This run uses the IHP SG13G2 PDK with a modified .lib file. The gates' delay, capacitance and power values were changed, so the results differ from those of the original IHP SG13G2. The other PDK files (.lef, .gds, wire RC) are unchanged.

File: src/rtl/logic_pkg.sv
// Shared opcode encoding for the pipelined bitwise logic unit.
package logic_pkg;
  localparam int LOGIC_OP_W = 2;

  typedef enum logic [LOGIC_OP_W-1:0] {
    OP_AND = 2'd0,
    OP_OR  = 2'd1,
    OP_XOR = 2'd2,
    OP_NOR = 2'd3
  } logic_op_t;
endpackage

File: src/rtl/logic_core.sv
// Combinational bitwise op with zero and parity status of the result.
module logic_core
  import logic_pkg::*;
#(
  parameter int WIDTH = 8
) (
  input  logic_op_t        op_i,
  input  logic [WIDTH-1:0] x_i,
  input  logic [WIDTH-1:0] y_i,
  output logic [WIDTH-1:0] result_o,
  output logic             zero_o,
  output logic             parity_o
);
  always_comb begin
    result_o = '0;
    unique case (op_i)
      OP_AND:  result_o = x_i & y_i;
      OP_OR:   result_o = x_i | y_i;
      OP_XOR:  result_o = x_i ^ y_i;
      OP_NOR:  result_o = ~(x_i | y_i);
      default: result_o = '0;
    endcase
  end

  assign zero_o   = ~|result_o;
  assign parity_o = ^result_o;
endmodule

File: src/rtl/logic_unit_pipe.sv
// Two-stage valid/ready bitwise logic pipeline: S1 holds operands, S2 holds
// the result and flags. Ready propagates backwards combinationally.
module logic_unit_pipe
  import logic_pkg::*;
#(
  parameter int WIDTH = 8
) (
  input  logic                  CLK,
  input  logic                  RST,
  input  logic                  IN_VALID,
  output logic                  IN_READY,
  input  logic [LOGIC_OP_W-1:0] OP,
  input  logic [WIDTH-1:0]      X,
  input  logic [WIDTH-1:0]      Y,
  output logic                  OUT_VALID,
  input  logic                  OUT_READY,
  output logic [WIDTH-1:0]      OUT,
  output logic                  ZERO,
  output logic                  PARITY
);
  localparam int STAGES = 2;

  logic [STAGES:1]  vld_pipe_q;
  logic [WIDTH-1:0] x_q, y_q;
  logic_op_t        op_q;
  logic [WIDTH-1:0] out_q, res_d;
  logic             zero_q, parity_q, zero_d, parity_d;
  logic             s1_ready, s2_ready, in_xfer, adv;

  assign s2_ready = !vld_pipe_q[2] || OUT_READY;
  assign s1_ready = !vld_pipe_q[1] || s2_ready;
  assign in_xfer  = IN_VALID && s1_ready;
  assign adv      = vld_pipe_q[1] && s2_ready;

  logic_core #(.WIDTH(WIDTH)) u_core (
    .op_i    (op_q),
    .x_i     (x_q),
    .y_i     (y_q),
    .result_o(res_d),
    .zero_o  (zero_d),
    .parity_o(parity_d)
  );

  always_ff @(posedge CLK or posedge RST) begin
    if (RST) begin
      vld_pipe_q <= '0;
      x_q        <= '0;
      y_q        <= '0;
      op_q       <= OP_AND;
      out_q      <= '0;
      zero_q     <= 1'b1;
      parity_q   <= 1'b0;
    end else begin
      if (in_xfer) begin
        x_q  <= X;
        y_q  <= Y;
        op_q <= logic_op_t'(OP);
      end
      if (adv) begin
        out_q    <= res_d;
        zero_q   <= zero_d;
        parity_q <= parity_d;
      end
      // A stage stays full if it refills this cycle or could not drain.
      vld_pipe_q[1] <= in_xfer || (vld_pipe_q[1] && !adv);
      vld_pipe_q[2] <= adv || (vld_pipe_q[2] && !OUT_READY);
    end
  end

  assign IN_READY  = s1_ready;
  assign OUT_VALID = vld_pipe_q[2];
  assign OUT       = out_q;
  assign ZERO      = zero_q;
  assign PARITY    = parity_q;
endmodule

File: config.mk
export PLATFORM = ihp-sg13g2
export DESIGN_NAME = logic_unit_pipe
export DESIGN_NICKNAME = d
export VERILOG_FILES = /design/src/rtl/logic_pkg.sv /design/src/rtl/logic_core.sv /design/src/rtl/logic_unit_pipe.sv
export SDC_FILE = /design/constraint.sdc
export NUM_CORES = 1
export LEC_CHECK = 0
export ABC_AREA = 1
export BUFFER_PORTS_ARGS = -buffer_cell sg13g2_buf_4
export CORE_MARGIN = 24
export CORE_UTILIZATION = 50
export DETAILED_ROUTE_END_ITERATION = 16
export GPL_TIMING_DRIVEN = 0
export LIB_FILES = /design/modified/sg13g2_stdcell_typ_1p20V_25C.lib
export PLACE_DENSITY_LB_ADDON = 0.08
export SLEW_MARGIN = 25
export SYNTH_ARGS = -nofsm -noshare
export SYNTH_HDL_FRONTEND = slang
export SYNTH_SLANG_ARGS = --single-unit
File: constraint.sdc
create_clock -name CLK -period 1 [get_ports CLK]
set_input_delay 0.1 -clock CLK [delete_from_list [all_inputs] [get_ports CLK]]
set_output_delay 0.1 -clock CLK [all_outputs]
set_load 0.02 [all_outputs]
File: ihp-sg13g2_excerpts/config.mk
# Excerpt of ihp-sg13g2/config.mk
# A value set with ?= is a default, which the design's own settings replace.
export DONT_USE_CELLS += \
sg13g2_lgcp_1 \
sg13g2_sighold \
sg13g2_slgcp_1 \
sg13g2_dfrbp_2
export CORE_MARGIN ?= 17.5
export PLACE_DENSITY ?= 0.65
export MIN_ROUTING_LAYER    ?= Metal2
export MAX_ROUTING_LAYER    ?= Metal5
File: ihp-sg13g2_excerpts/tech.lef
# Excerpt of ihp-sg13g2/lef/sg13g2_tech.lef
LAYER Metal1
  TYPE ROUTING ;
  DIRECTION HORIZONTAL ;
  PITCH 0.42 ;
  WIDTH 0.16 ;
END Metal1
LAYER Metal2
  TYPE ROUTING ;
  DIRECTION VERTICAL ;
  PITCH 0.48 ;
  WIDTH 0.20 ;
END Metal2
LAYER Metal3
  TYPE ROUTING ;
  DIRECTION HORIZONTAL ;
  PITCH 0.42 ;
  WIDTH 0.20 ;
END Metal3
LAYER Metal4
  TYPE ROUTING ;
  DIRECTION VERTICAL ;
  PITCH 0.48 ;
  WIDTH 0.20 ;
END Metal4
LAYER Metal5
  TYPE ROUTING ;
  DIRECTION HORIZONTAL ;
  PITCH 0.42 ;
  WIDTH 0.20 ;
END Metal5
# Excerpt of ihp-sg13g2/lef/sg13g2_stdcell.lef
SITE CoreSite
  CLASS CORE ;
  SIZE 0.48 BY 3.78 ;
END CoreSite
File: ihp-sg13g2_excerpts/setRC.tcl
# Excerpt of ihp-sg13g2/setRC.tcl
# kohm/um and pF/um, for estimates until the routed wires are extracted.
set_layer_rc -layer Metal2 -resistance 2.53519E-03 -capacitance 1.69121E-04
set_layer_rc -layer Metal3 -resistance 1.54329E-03 -capacitance 1.82832E-04
set_layer_rc -layer Metal4 -resistance 6.31424E-04 -capacitance 1.66454E-04
set_layer_rc -layer Metal5 -resistance 6.84051E-04 -capacitance 8.57431E-05
set_wire_rc -signal -resistance 2.07259E-03 -capacitance 1.73072E-04
set_wire_rc -clock -resistance 2.48603E-03 -capacitance 1.44812E-04
File: ihp-sg13g2_excerpts/modified/cells.lib
/* modified .lib (not the original values) */
/* An excerpt, not the whole library; the values are the modified ones that the flow read. It holds,
   for a selection of cell families, the type with the most total area after synthesis. Some cells
   of the worst setup path after synthesis are included. Delay tables are given for some arcs of
   that path, cut to the rows and columns near its slews and loads. Of an arc's conditions, only
   those that set its delay on the path are kept. The other tables are samples, cut to their first
   index points. Everything else is left out. */
/* /design/modified/sg13g2_stdcell_typ_1p20V_25C.lib (modified) */
library (sg13g2_stdcell_typ_1p20V_25C) {
  delay_model : table_lookup;
  capacitive_load_unit (1,pf);
  leakage_power_unit : "1pW";
  time_unit : "1ns";
  voltage_unit : "1V";
  nom_voltage : 1.2;
  power_lut_template (POWER_7x7ds1) {
    variable_1 : input_transition_time;
    variable_2 : total_output_net_capacitance;
  }
  lu_table_template (TIMING_DELAY_7x7ds1) {
    variable_1 : input_net_transition;
    variable_2 : total_output_net_capacitance;
  }
  power_lut_template (passive_POWER_7x1ds1) {
    variable_1 : input_transition_time;
  }
  cell (sg13g2_a21o_1) {
    area : 12.7008;
    cell_leakage_power : 128.22;
    pin (X) {
      direction : "output";
      function : "((A1*A2)+B1)";
      timing () {
        related_pin : "A1";
        timing_sense : positive_unate;
        timing_type : combinational;
        cell_rise (TIMING_DELAY_7x7ds1) {
          index_1 ("0.0186, 0.0966, 0.174");
          index_2 ("0.001, 0.0234, 0.039");
          values ( \
            "0.0662303, 0.124197, 0.160288", \
            "0.0956473, 0.153716, 0.18979", \
            "0.116495, 0.175485, 0.211586" \
          );
        }
      }
    }
    pin (A1) {
      direction : "input";
      capacitance : 0.00230994;
      rise_capacitance : 0.00230348;
      fall_capacitance : 0.00231641;
    }
    pin (A2) {
      direction : "input";
      capacitance : 0.00238624;
      rise_capacitance : 0.00242368;
      fall_capacitance : 0.00234879;
    }
    pin (B1) {
      direction : "input";
      capacitance : 0.00223689;
      rise_capacitance : 0.00229157;
      fall_capacitance : 0.00218221;
    }
  }
  cell (sg13g2_and2_1) {
    area : 9.072;
    cell_leakage_power : 68.805;
    pin (X) {
      direction : "output";
      function : "(A*B)";
      timing () {
        related_pin : "A";
        timing_sense : positive_unate;
        timing_type : combinational;
        cell_rise (TIMING_DELAY_7x7ds1) {
          index_1 ("0.0186, 0.0966");
          index_2 ("0.001, 0.0234, 0.039");
          values ( \
            "0.051712, 0.105364, 0.139452", \
            "0.07682, 0.131231, 0.16526" \
          );
        }
      }
    }
    pin (A) {
      direction : "input";
      capacitance : 0.0022883;
      rise_capacitance : 0.00228993;
      fall_capacitance : 0.00228667;
    }
    pin (B) {
      direction : "input";
      capacitance : 0.00228251;
      rise_capacitance : 0.00233055;
      fall_capacitance : 0.00223447;
    }
  }
  cell (sg13g2_buf_16) {
    area : 45.36;
    cell_leakage_power : 1163.73;
    pin (X) {
      direction : "output";
      function : "A";
    }
    pin (A) {
      direction : "input";
      capacitance : 0.0148334;
      rise_capacitance : 0.0150821;
      fall_capacitance : 0.0145847;
    }
  }
  cell (sg13g2_buf_4) {
    area : 14.5152;
    pin (X) {
      direction : "output";
      function : "A";
      timing () {
        related_pin : "A";
        timing_sense : positive_unate;
        timing_type : combinational;
        cell_fall (TIMING_DELAY_7x7ds1) {
          index_1 ("0.0186, 0.0966");
          index_2 ("0.001, 0.0936, 0.156");
          values ( \
            "0.0505801, 0.102583, 0.131268", \
            "0.0808745, 0.133695, 0.162506" \
          );
        }
      }
    }
    pin (A) {
      direction : "input";
      capacitance : 0.00322087;
      rise_capacitance : 0.0033575;
      fall_capacitance : 0.00308425;
    }
  }
  cell (sg13g2_dfrbpq_1) {
    area : 48.9888;
    cell_leakage_power : 260.363;
    pin (Q) {
      direction : "output";
      function : "IQ";
      timing () {
        related_pin : "CLK";
        timing_sense : non_unate;
        timing_type : rising_edge;
        cell_rise (TIMING_DELAY_7x7ds1) {
          index_1 ("0.0186, 0.0966");
          index_2 ("0.001, 0.0234, 0.039");
          values ( \
            "0.167254, 0.237065, 0.283413", \
            "0.207455, 0.277881, 0.324353" \
          );
        }
      }
    }
    pin (CLK) {
      direction : "input";
      capacitance : 0.00235423;
      rise_capacitance : 0.00252395;
      fall_capacitance : 0.00215622;
      internal_power () {
        rise_power (passive_POWER_7x1ds1) {
          index_1 ("0.0186, 0.0966, 0.174");
          values ( \
            "0.0160179, 0.0154577, 0.015496" \
          );
        }
      }
    }
    pin (D) {
      direction : "input";
      capacitance : 0.00120668;
      rise_capacitance : 0.0011981;
      fall_capacitance : 0.00121526;
    }
    pin (RESET_B) {
      direction : "input";
      capacitance : 0.00432366;
      rise_capacitance : 0.0043321;
      fall_capacitance : 0.00431662;
    }
    ff (IQ,IQN) {
      clear : "RESET_B'";
      clocked_on : "CLK";
      next_state : "D";
    }
  }
  cell (sg13g2_inv_1) {
    area : 5.4432;
    cell_leakage_power : 39.062;
    pin (Y) {
      direction : "output";
      function : "!(A)";
      timing () {
        related_pin : "A";
        timing_sense : negative_unate;
        timing_type : combinational;
        cell_rise (TIMING_DELAY_7x7ds1) {
          index_1 ("0.0966, 0.174, 0.3294, 0.6408");
          index_2 ("0.001, 0.0234");
          values ( \
            "0.0338584, 0.108272", \
            "0.0420404, 0.136876", \
            "0.0522325, 0.181124", \
            "0.0641924, 0.245386" \
          );
        }
      }
    }
    pin (A) {
      direction : "input";
      capacitance : 0.00335492;
      rise_capacitance : 0.00341546;
      fall_capacitance : 0.00329438;
    }
  }
  cell (sg13g2_mux2_1) {
    area : 18.144;
    cell_leakage_power : 133.023;
    pin (X) {
      direction : "output";
      function : "(!S*A0)+(S*A1)";
      timing () {
        related_pin : "S";
        timing_sense : negative_unate;
        timing_type : combinational;
        when : "(A0 * !A1)";
        cell_rise (TIMING_DELAY_7x7ds1) {
          index_1 ("0.0186, 0.0966");
          index_2 ("0.001, 0.0234");
          values ( \
            "0.0901384, 0.144147", \
            "0.116113, 0.170203" \
          );
        }
      }
      internal_power () {
        related_pin : "S";
        rise_power (POWER_7x7ds1) {
          index_1 ("0.0186, 0.0966");
          index_2 ("0.001, 0.0234");
          values ( \
            "0.00980291, 0.010214", \
            "0.00970426, 0.0100945" \
          );
        }
      }
    }
    pin (A0) {
      direction : "input";
      capacitance : 0.00278055;
      rise_capacitance : 0.00282301;
      fall_capacitance : 0.00273808;
    }
    pin (A1) {
      direction : "input";
      capacitance : 0.00288461;
      rise_capacitance : 0.0029269;
      fall_capacitance : 0.00284232;
    }
    pin (S) {
      direction : "input";
      capacitance : 0.00505031;
      rise_capacitance : 0.00509659;
      fall_capacitance : 0.00500403;
    }
  }
  cell (sg13g2_nand2_1) {
    area : 7.2576;
    cell_leakage_power : 38.1854;
    pin (Y) {
      direction : "output";
      function : "!(A*B)";
    }
    pin (A) {
      direction : "input";
      capacitance : 0.00343426;
      rise_capacitance : 0.00348389;
      fall_capacitance : 0.00338462;
    }
    pin (B) {
      direction : "input";
      capacitance : 0.00354396;
      rise_capacitance : 0.00368428;
      fall_capacitance : 0.00340364;
    }
  }
  cell (sg13g2_nand3_1) {
    area : 9.072;
    pin (Y) {
      direction : "output";
      function : "!(A*B*C)";
      timing () {
        related_pin : "B";
        timing_sense : negative_unate;
        timing_type : combinational;
        cell_fall (TIMING_DELAY_7x7ds1) {
          index_1 ("0.0966, 0.174");
          index_2 ("0.001, 0.0234, 0.039");
          values ( \
            "0.0729568, 0.20522, 0.291212", \
            "0.0887219, 0.234242, 0.321736" \
          );
        }
      }
    }
    pin (A) {
      direction : "input";
      capacitance : 0.00342693;
      rise_capacitance : 0.00346973;
      fall_capacitance : 0.00338412;
    }
    pin (B) {
      direction : "input";
      capacitance : 0.00358129;
      rise_capacitance : 0.00370674;
      fall_capacitance : 0.00345584;
    }
    pin (C) {
      direction : "input";
      capacitance : 0.00354521;
      rise_capacitance : 0.0036893;
      fall_capacitance : 0.00340113;
    }
  }
  cell (sg13g2_nor2_1) {
    area : 7.2576;
    cell_leakage_power : 53.071;
    pin (Y) {
      direction : "output";
      function : "!(A+B)";
      internal_power () {
        related_pin : "B";
        rise_power (POWER_7x7ds1) {
          index_1 ("0.0186, 0.0966");
          index_2 ("0.001, 0.0234, 0.039");
          values ( \
            "0.00212556, 0.00252312, 0.00252551", \
            "0.00204618, 0.0022821, 0.0023159" \
          );
        }
      }
    }
    pin (A) {
      direction : "input";
      capacitance : 0.00273661;
      rise_capacitance : 0.00271096;
      fall_capacitance : 0.00276226;
    }
    pin (B) {
      direction : "input";
      capacitance : 0.00262715;
      rise_capacitance : 0.00269349;
      fall_capacitance : 0.00256081;
    }
  }
  cell (sg13g2_nor2b_1) {
    area : 9.072;
    pin (Y) {
      direction : "output";
      function : "!(A+!B_N)";
      timing () {
        related_pin : "A";
        timing_sense : negative_unate;
        timing_type : combinational;
        cell_fall (TIMING_DELAY_7x7ds1) {
          index_1 ("0.0186, 0.0966, 0.174");
          index_2 ("0.001, 0.0234");
          values ( \
            "0.0139935, 0.047176", \
            "0.0275707, 0.0766643", \
            "0.034868, 0.098656" \
          );
        }
      }
    }
    pin (A) {
      direction : "input";
      capacitance : 0.00263113;
      rise_capacitance : 0.00269764;
      fall_capacitance : 0.00256462;
    }
    pin (B_N) {
      direction : "input";
      capacitance : 0.00203934;
      rise_capacitance : 0.00206652;
      fall_capacitance : 0.00201217;
    }
  }
  cell (sg13g2_xor2_1) {
    area : 14.5152;
    cell_leakage_power : 86.864;
    pin (X) {
      direction : "output";
      function : "(A^B)";
      timing () {
        related_pin : "A";
        timing_sense : non_unate;
        timing_type : combinational;
        cell_rise (TIMING_DELAY_7x7ds1) {
          index_1 ("0.0186, 0.0966, 0.174");
          index_2 ("0.001, 0.0234");
          values ( \
            "0.0405211, 0.13156", \
            "0.0602643, 0.154399", \
            "0.0723465, 0.173625" \
          );
        }
      }
    }
    pin (A) {
      direction : "input";
      capacitance : 0.00540055;
      rise_capacitance : 0.00546483;
      fall_capacitance : 0.00533627;
    }
    pin (B) {
      direction : "input";
      capacitance : 0.00482747;
      rise_capacitance : 0.00490376;
      fall_capacitance : 0.00475118;
    }
  }
}
The following results are with the modified .lib, not the original.
== Cells and area after synthesis, for the excerpt's cell types ==
{| class="wikitable"
|+ Cells by type
! cell type !! number !! area of all instances (µm²)
|-
| dfrbpq_1 || 30 || 1469.7
|-
| mux2_1 || 19 || 344.7
|-
| nor2_1 || 33 || 239.5
|-
| nor2b_1 || 12 || 108.9
|-
| a21o_1 || 7 || 88.9
|-
| inv_1 || 16 || 87.1
|-
| xor2_1 || 6 || 87.1
|-
| buf_16 || 1 || 45.4
|-
| buf_4 || 3 || 43.5
|-
| nand2_1 || 3 || 21.8
|-
| and2_1 || 2 || 18.1
|-
| nand3_1 || 1 || 9.1
|-
| other types (10) || 42 || 477.2
|-
| total || 175 || 3040.9
|}

== Worst setup path after synthesis, arc by arc ==
Ideal clock, no wire load.

* Path type: register to register
* Clock arrival at the launching flip-flop: 0.0000 ns

{| class="wikitable"
|+ Arc by arc
! cell type !! timing arc !! edges !! input slew (ns) !! output load (pF) !! cell delay (ns)
|-
| dfrbpq_1 || CLK->Q || rise->rise || 0.0000 || 0.0290 || 0.2439
|-
| nand3_1 || B->Y || rise->fall || 0.1342 || 0.0233 || 0.2187
|-
| inv_1 || A->Y || fall->rise || 0.1984 || 0.0054 || 0.0633
|-
| nor2b_1 || A->Y || rise->fall || 0.0520 || 0.0022 || 0.0220
|-
| buf_2 || A->X || fall->fall || 0.0137 || 0.0190 || 0.0671
|-
| buf_4 || A->X || fall->fall || 0.0337 || 0.0452 || 0.0813
|-
| mux2_1 || S->X || fall->rise || 0.0396 || 0.0012 || 0.0976
|}

* Arrival time: 0.7939 ns
* Data required time: 0.8766 ns
* Setup slack: 0.0827 ns

The following results are with the modified .lib, not the original.
==> results.toml <==
[status]
outcome = "complete, no violations"

[critical_path]
worstPathMaxFanout = 8
reg2reg_depth = 11
criticalPathCategory = "flop to flop"
endpoint_kind = "flop"
crit_start = "op_q[1]"
critPathSlowestCell = "dfrbpq_2"
reg2reg_from = "op_q[1]"
timing.rr.end = "PARITY"
critPathMaxStageDelay_ns = 0.22
cp.arrival_ns = 1.01
crit_end = "PARITY"
required_ns = 1.05
r2r_slack_ns = 0.04
critPathLaunchType = "flop"
crit_chain = "inv_4 -> buf_16 -> buf_16 -> nor2_2 -> nor3_1 -> nor3_2 -> xor2_1 -> xnor2_1 -> nor2_2 -> nor3_2 -> nor2b_1"

[logic_synthesis]
synth_area_um2 = 3040
synth_cell_types = 22
synth-seq-area-share_pct = 48.3
synth.avg_cell_area_um2 = 17.4
yosys_warnings = 1
synth-seq-cells = 30
synthesis.nets = 197
syn_inst = 175

[drt]
antenna_left = 0
wl_metal4_um = 119
dr_wl_metal3_um = 2460
routed_via_density = 5.72
wl_metal2_um = 3420
wirelength_um = 6000
drc = 0
dr.pass1.iters = 4
routedWlPerCell_um = 25.3
vias = 1355
drt-initial-drc-count = 70
highest_layer = "Metal4"

[timing]
finalHoldViolations = 0
max_freq_mhz = 1040
drv_fanout = 0
finalMaxSlewViolations = 0
setup_viol = 0
slew_headroom_pct = 92.4
tightest_slew_ns = 0.190
rsz0062_at_grt = "yes"
post-route-period-util_pct = 96.3
whs_ns = 0.0759
setup_tns_ns = 0
finalClockSkew_ns = 0.00198
min_period_ns = 0.963

[global_routing]
antenna_found_initial = 0
grt_pass1_wl_um = 9290
grt_pass1_vias = 1400
grt_util_all_layers_pct = 5.42
grt_max_degree = 9
gr-total-overflow = 0

[finish]
area_delta_synth_final_pct = 26.9
fillerInstances = 274
n_antenna_cell = 0
drive_gt1_share_pct = 30.4
seqCellArea_um2 = 1470
finalNetCount = 259
multi_input_area_um2 = 1380

[cts]
clockRootBuffer = "buf_4"
path_clk_slew_ns = 0.03
clk_latency_ns = 0.17
clock_sinks = 30
cts_tree = "built"
cts_buffer_depth = 2
cts-buffers-inserted = 9
ctsHoldBuffers = 0
htree_levels = 3

[die]
io_pins = 34
rows = 19
core_area_um2 = 5580
die-area_um2 = 15900
initial_core_util_pct = 54.5
tapCellCount = 0
die_y_um = 126
die_width_um = 126

[placement]
place_congestion = 0.497
hpwl_um = 4620
portBuffers = 33

[power_and_ir_drop]
peakVddDrop_v = 0.0134
p_leak_nw = 91.0
p_per_area_nw_per_um2 = 1350
power_w = 0.00519

[min_path]
worstHoldStart = "IN_VALID"
hp-class = "input port to flop"

[run]
cap_viol_max_count = 0
## synthesized netlist by cell type
cell type,instances,area [µm²]
nor2_1,33,240
dfrbpq_1,30,1470
mux2_1,19,345
inv_1,16,87.1
nor2b_1,12,109
nor3_1,12,109
a21o_1,7,88.9
a21oi_1,7,63.5
nor3_2,7,114
xor2_1,6,87.1
nor2_2,5,54.4
xnor2_1,5,72.6
buf_4,3,43.5
nand2_1,3,21.8
and2_1,2,18.1
nor2b_2,2,25.4
buf_1,1,7.26
buf_16,1,45.4
buf_2,1,9.07
inv_4,1,10.9
nand3_1,1,9.07
nor4_1,1,10.9
## layer usage
layer	up-vias	track usage (%)
Metal4	0	0
Metal1	720	-
Metal2	605	14.4
Metal3	30	8.03
Metal5	-	0
## stage by stage
stage / cells / area, µm² / worst slack [ns] / util [%]
2_1_floorplan: 175 / 3040 / 0.0827 / -
3_3_place_gp: 208 / 3520 / 0.0338 / 63.0
3_5_place_dp: 218 / 3590 / -0.161 / 64.3
4_1_cts: 230 / 3760 / 0.0000443 / 67.3
5_1_grt: 237 / 3860 / -0.0209 / 69.1
6_report: 237 / 3860 / 0.0369 / 69.1
## worst max-delay path, delay by kind of cell, from the launching register on
family,cells,cell delay [ns]
xor+xnor,2,0.19
simple gates,6,0.28
flops,1,0.22
buf+inv,3,0.15
## power breakdown
part           internal (W)  switching, W
Sequential          0.00282      0.000111
Combinational      0.000883      0.000562
Clock              0.000561      0.000261
Total               0.00426      0.000934
## logic make-up after synthesis
kind of cell	share of synthesized area, %
AND/OR/NAND/NOR	23.4
flip-flops	48.3
XOR/XNOR	5.25
multiplexers	11.3
AO/OA/AOI/OAI	5.01
buffers and inverters	6.68
## layout make-up
cell class / count / share of cell area [%]
flip-flops and latches: 30 / 38.2
multi-input cells: 122 / 35.6
repair buffers: 51 / 17.1
clock buffers: 11 / 3.86
plain buffers: 6 / 2.73
inverters: 17 / 2.54
## how the worst min path moves through the flow
stage | endpoint | depth (start not counted)
2_1_floorplan | vld_pipe_q[1] | 2
3_3_place_gp | vld_pipe_q[1] | 3
3_5_place_dp | vld_pipe_q[1] | 3
4_1_cts | vld_pipe_q[1] | 3
5_1_grt | op_q[0] | 2
6_report | vld_pipe_q[1] | 3
## cells in the final DEF (no fill, tap or decap), types with 2 or more instances in the layout
| master | n |
|---|---|
| buf_2 | 5 |
| nand2_1 | 3 |
| inv_1 | 16 |
| nor2b_1 | 12 |
| a21o_1 | 7 |
| a21oi_1 | 7 |
| buf_1 | 15 |
| and2_1 | 2 |
| dfrbpq_2 | 2 |
| buf_16 | 2 |
| xnor2_1 | 5 |
| nor3_1 | 12 |
| nor2_1 | 31 |
| mux2_1 | 19 |
| dfrbpq_1 | 28 |
| xor2_1 | 6 |
| nor3_2 | 7 |
| nor2_2 | 7 |
| buf_4 | 46 |
| nor2b_2 | 2 |
## state kept, by name (all words and copies together), names as in the netlist
name,cells
OUT,8
x_q,8
op_q,2
vld_pipe_q,2
ZERO,1
PARITY,1
y_q,8
## repair_timing
item / CTS / global route
pin swaps: 1 / 9
gates resized for setup: 5 / 7
endpoints found under the setup margin: 3 / 4
setup buffers: 1 / 7
Power figures use the tool's default switching activity.
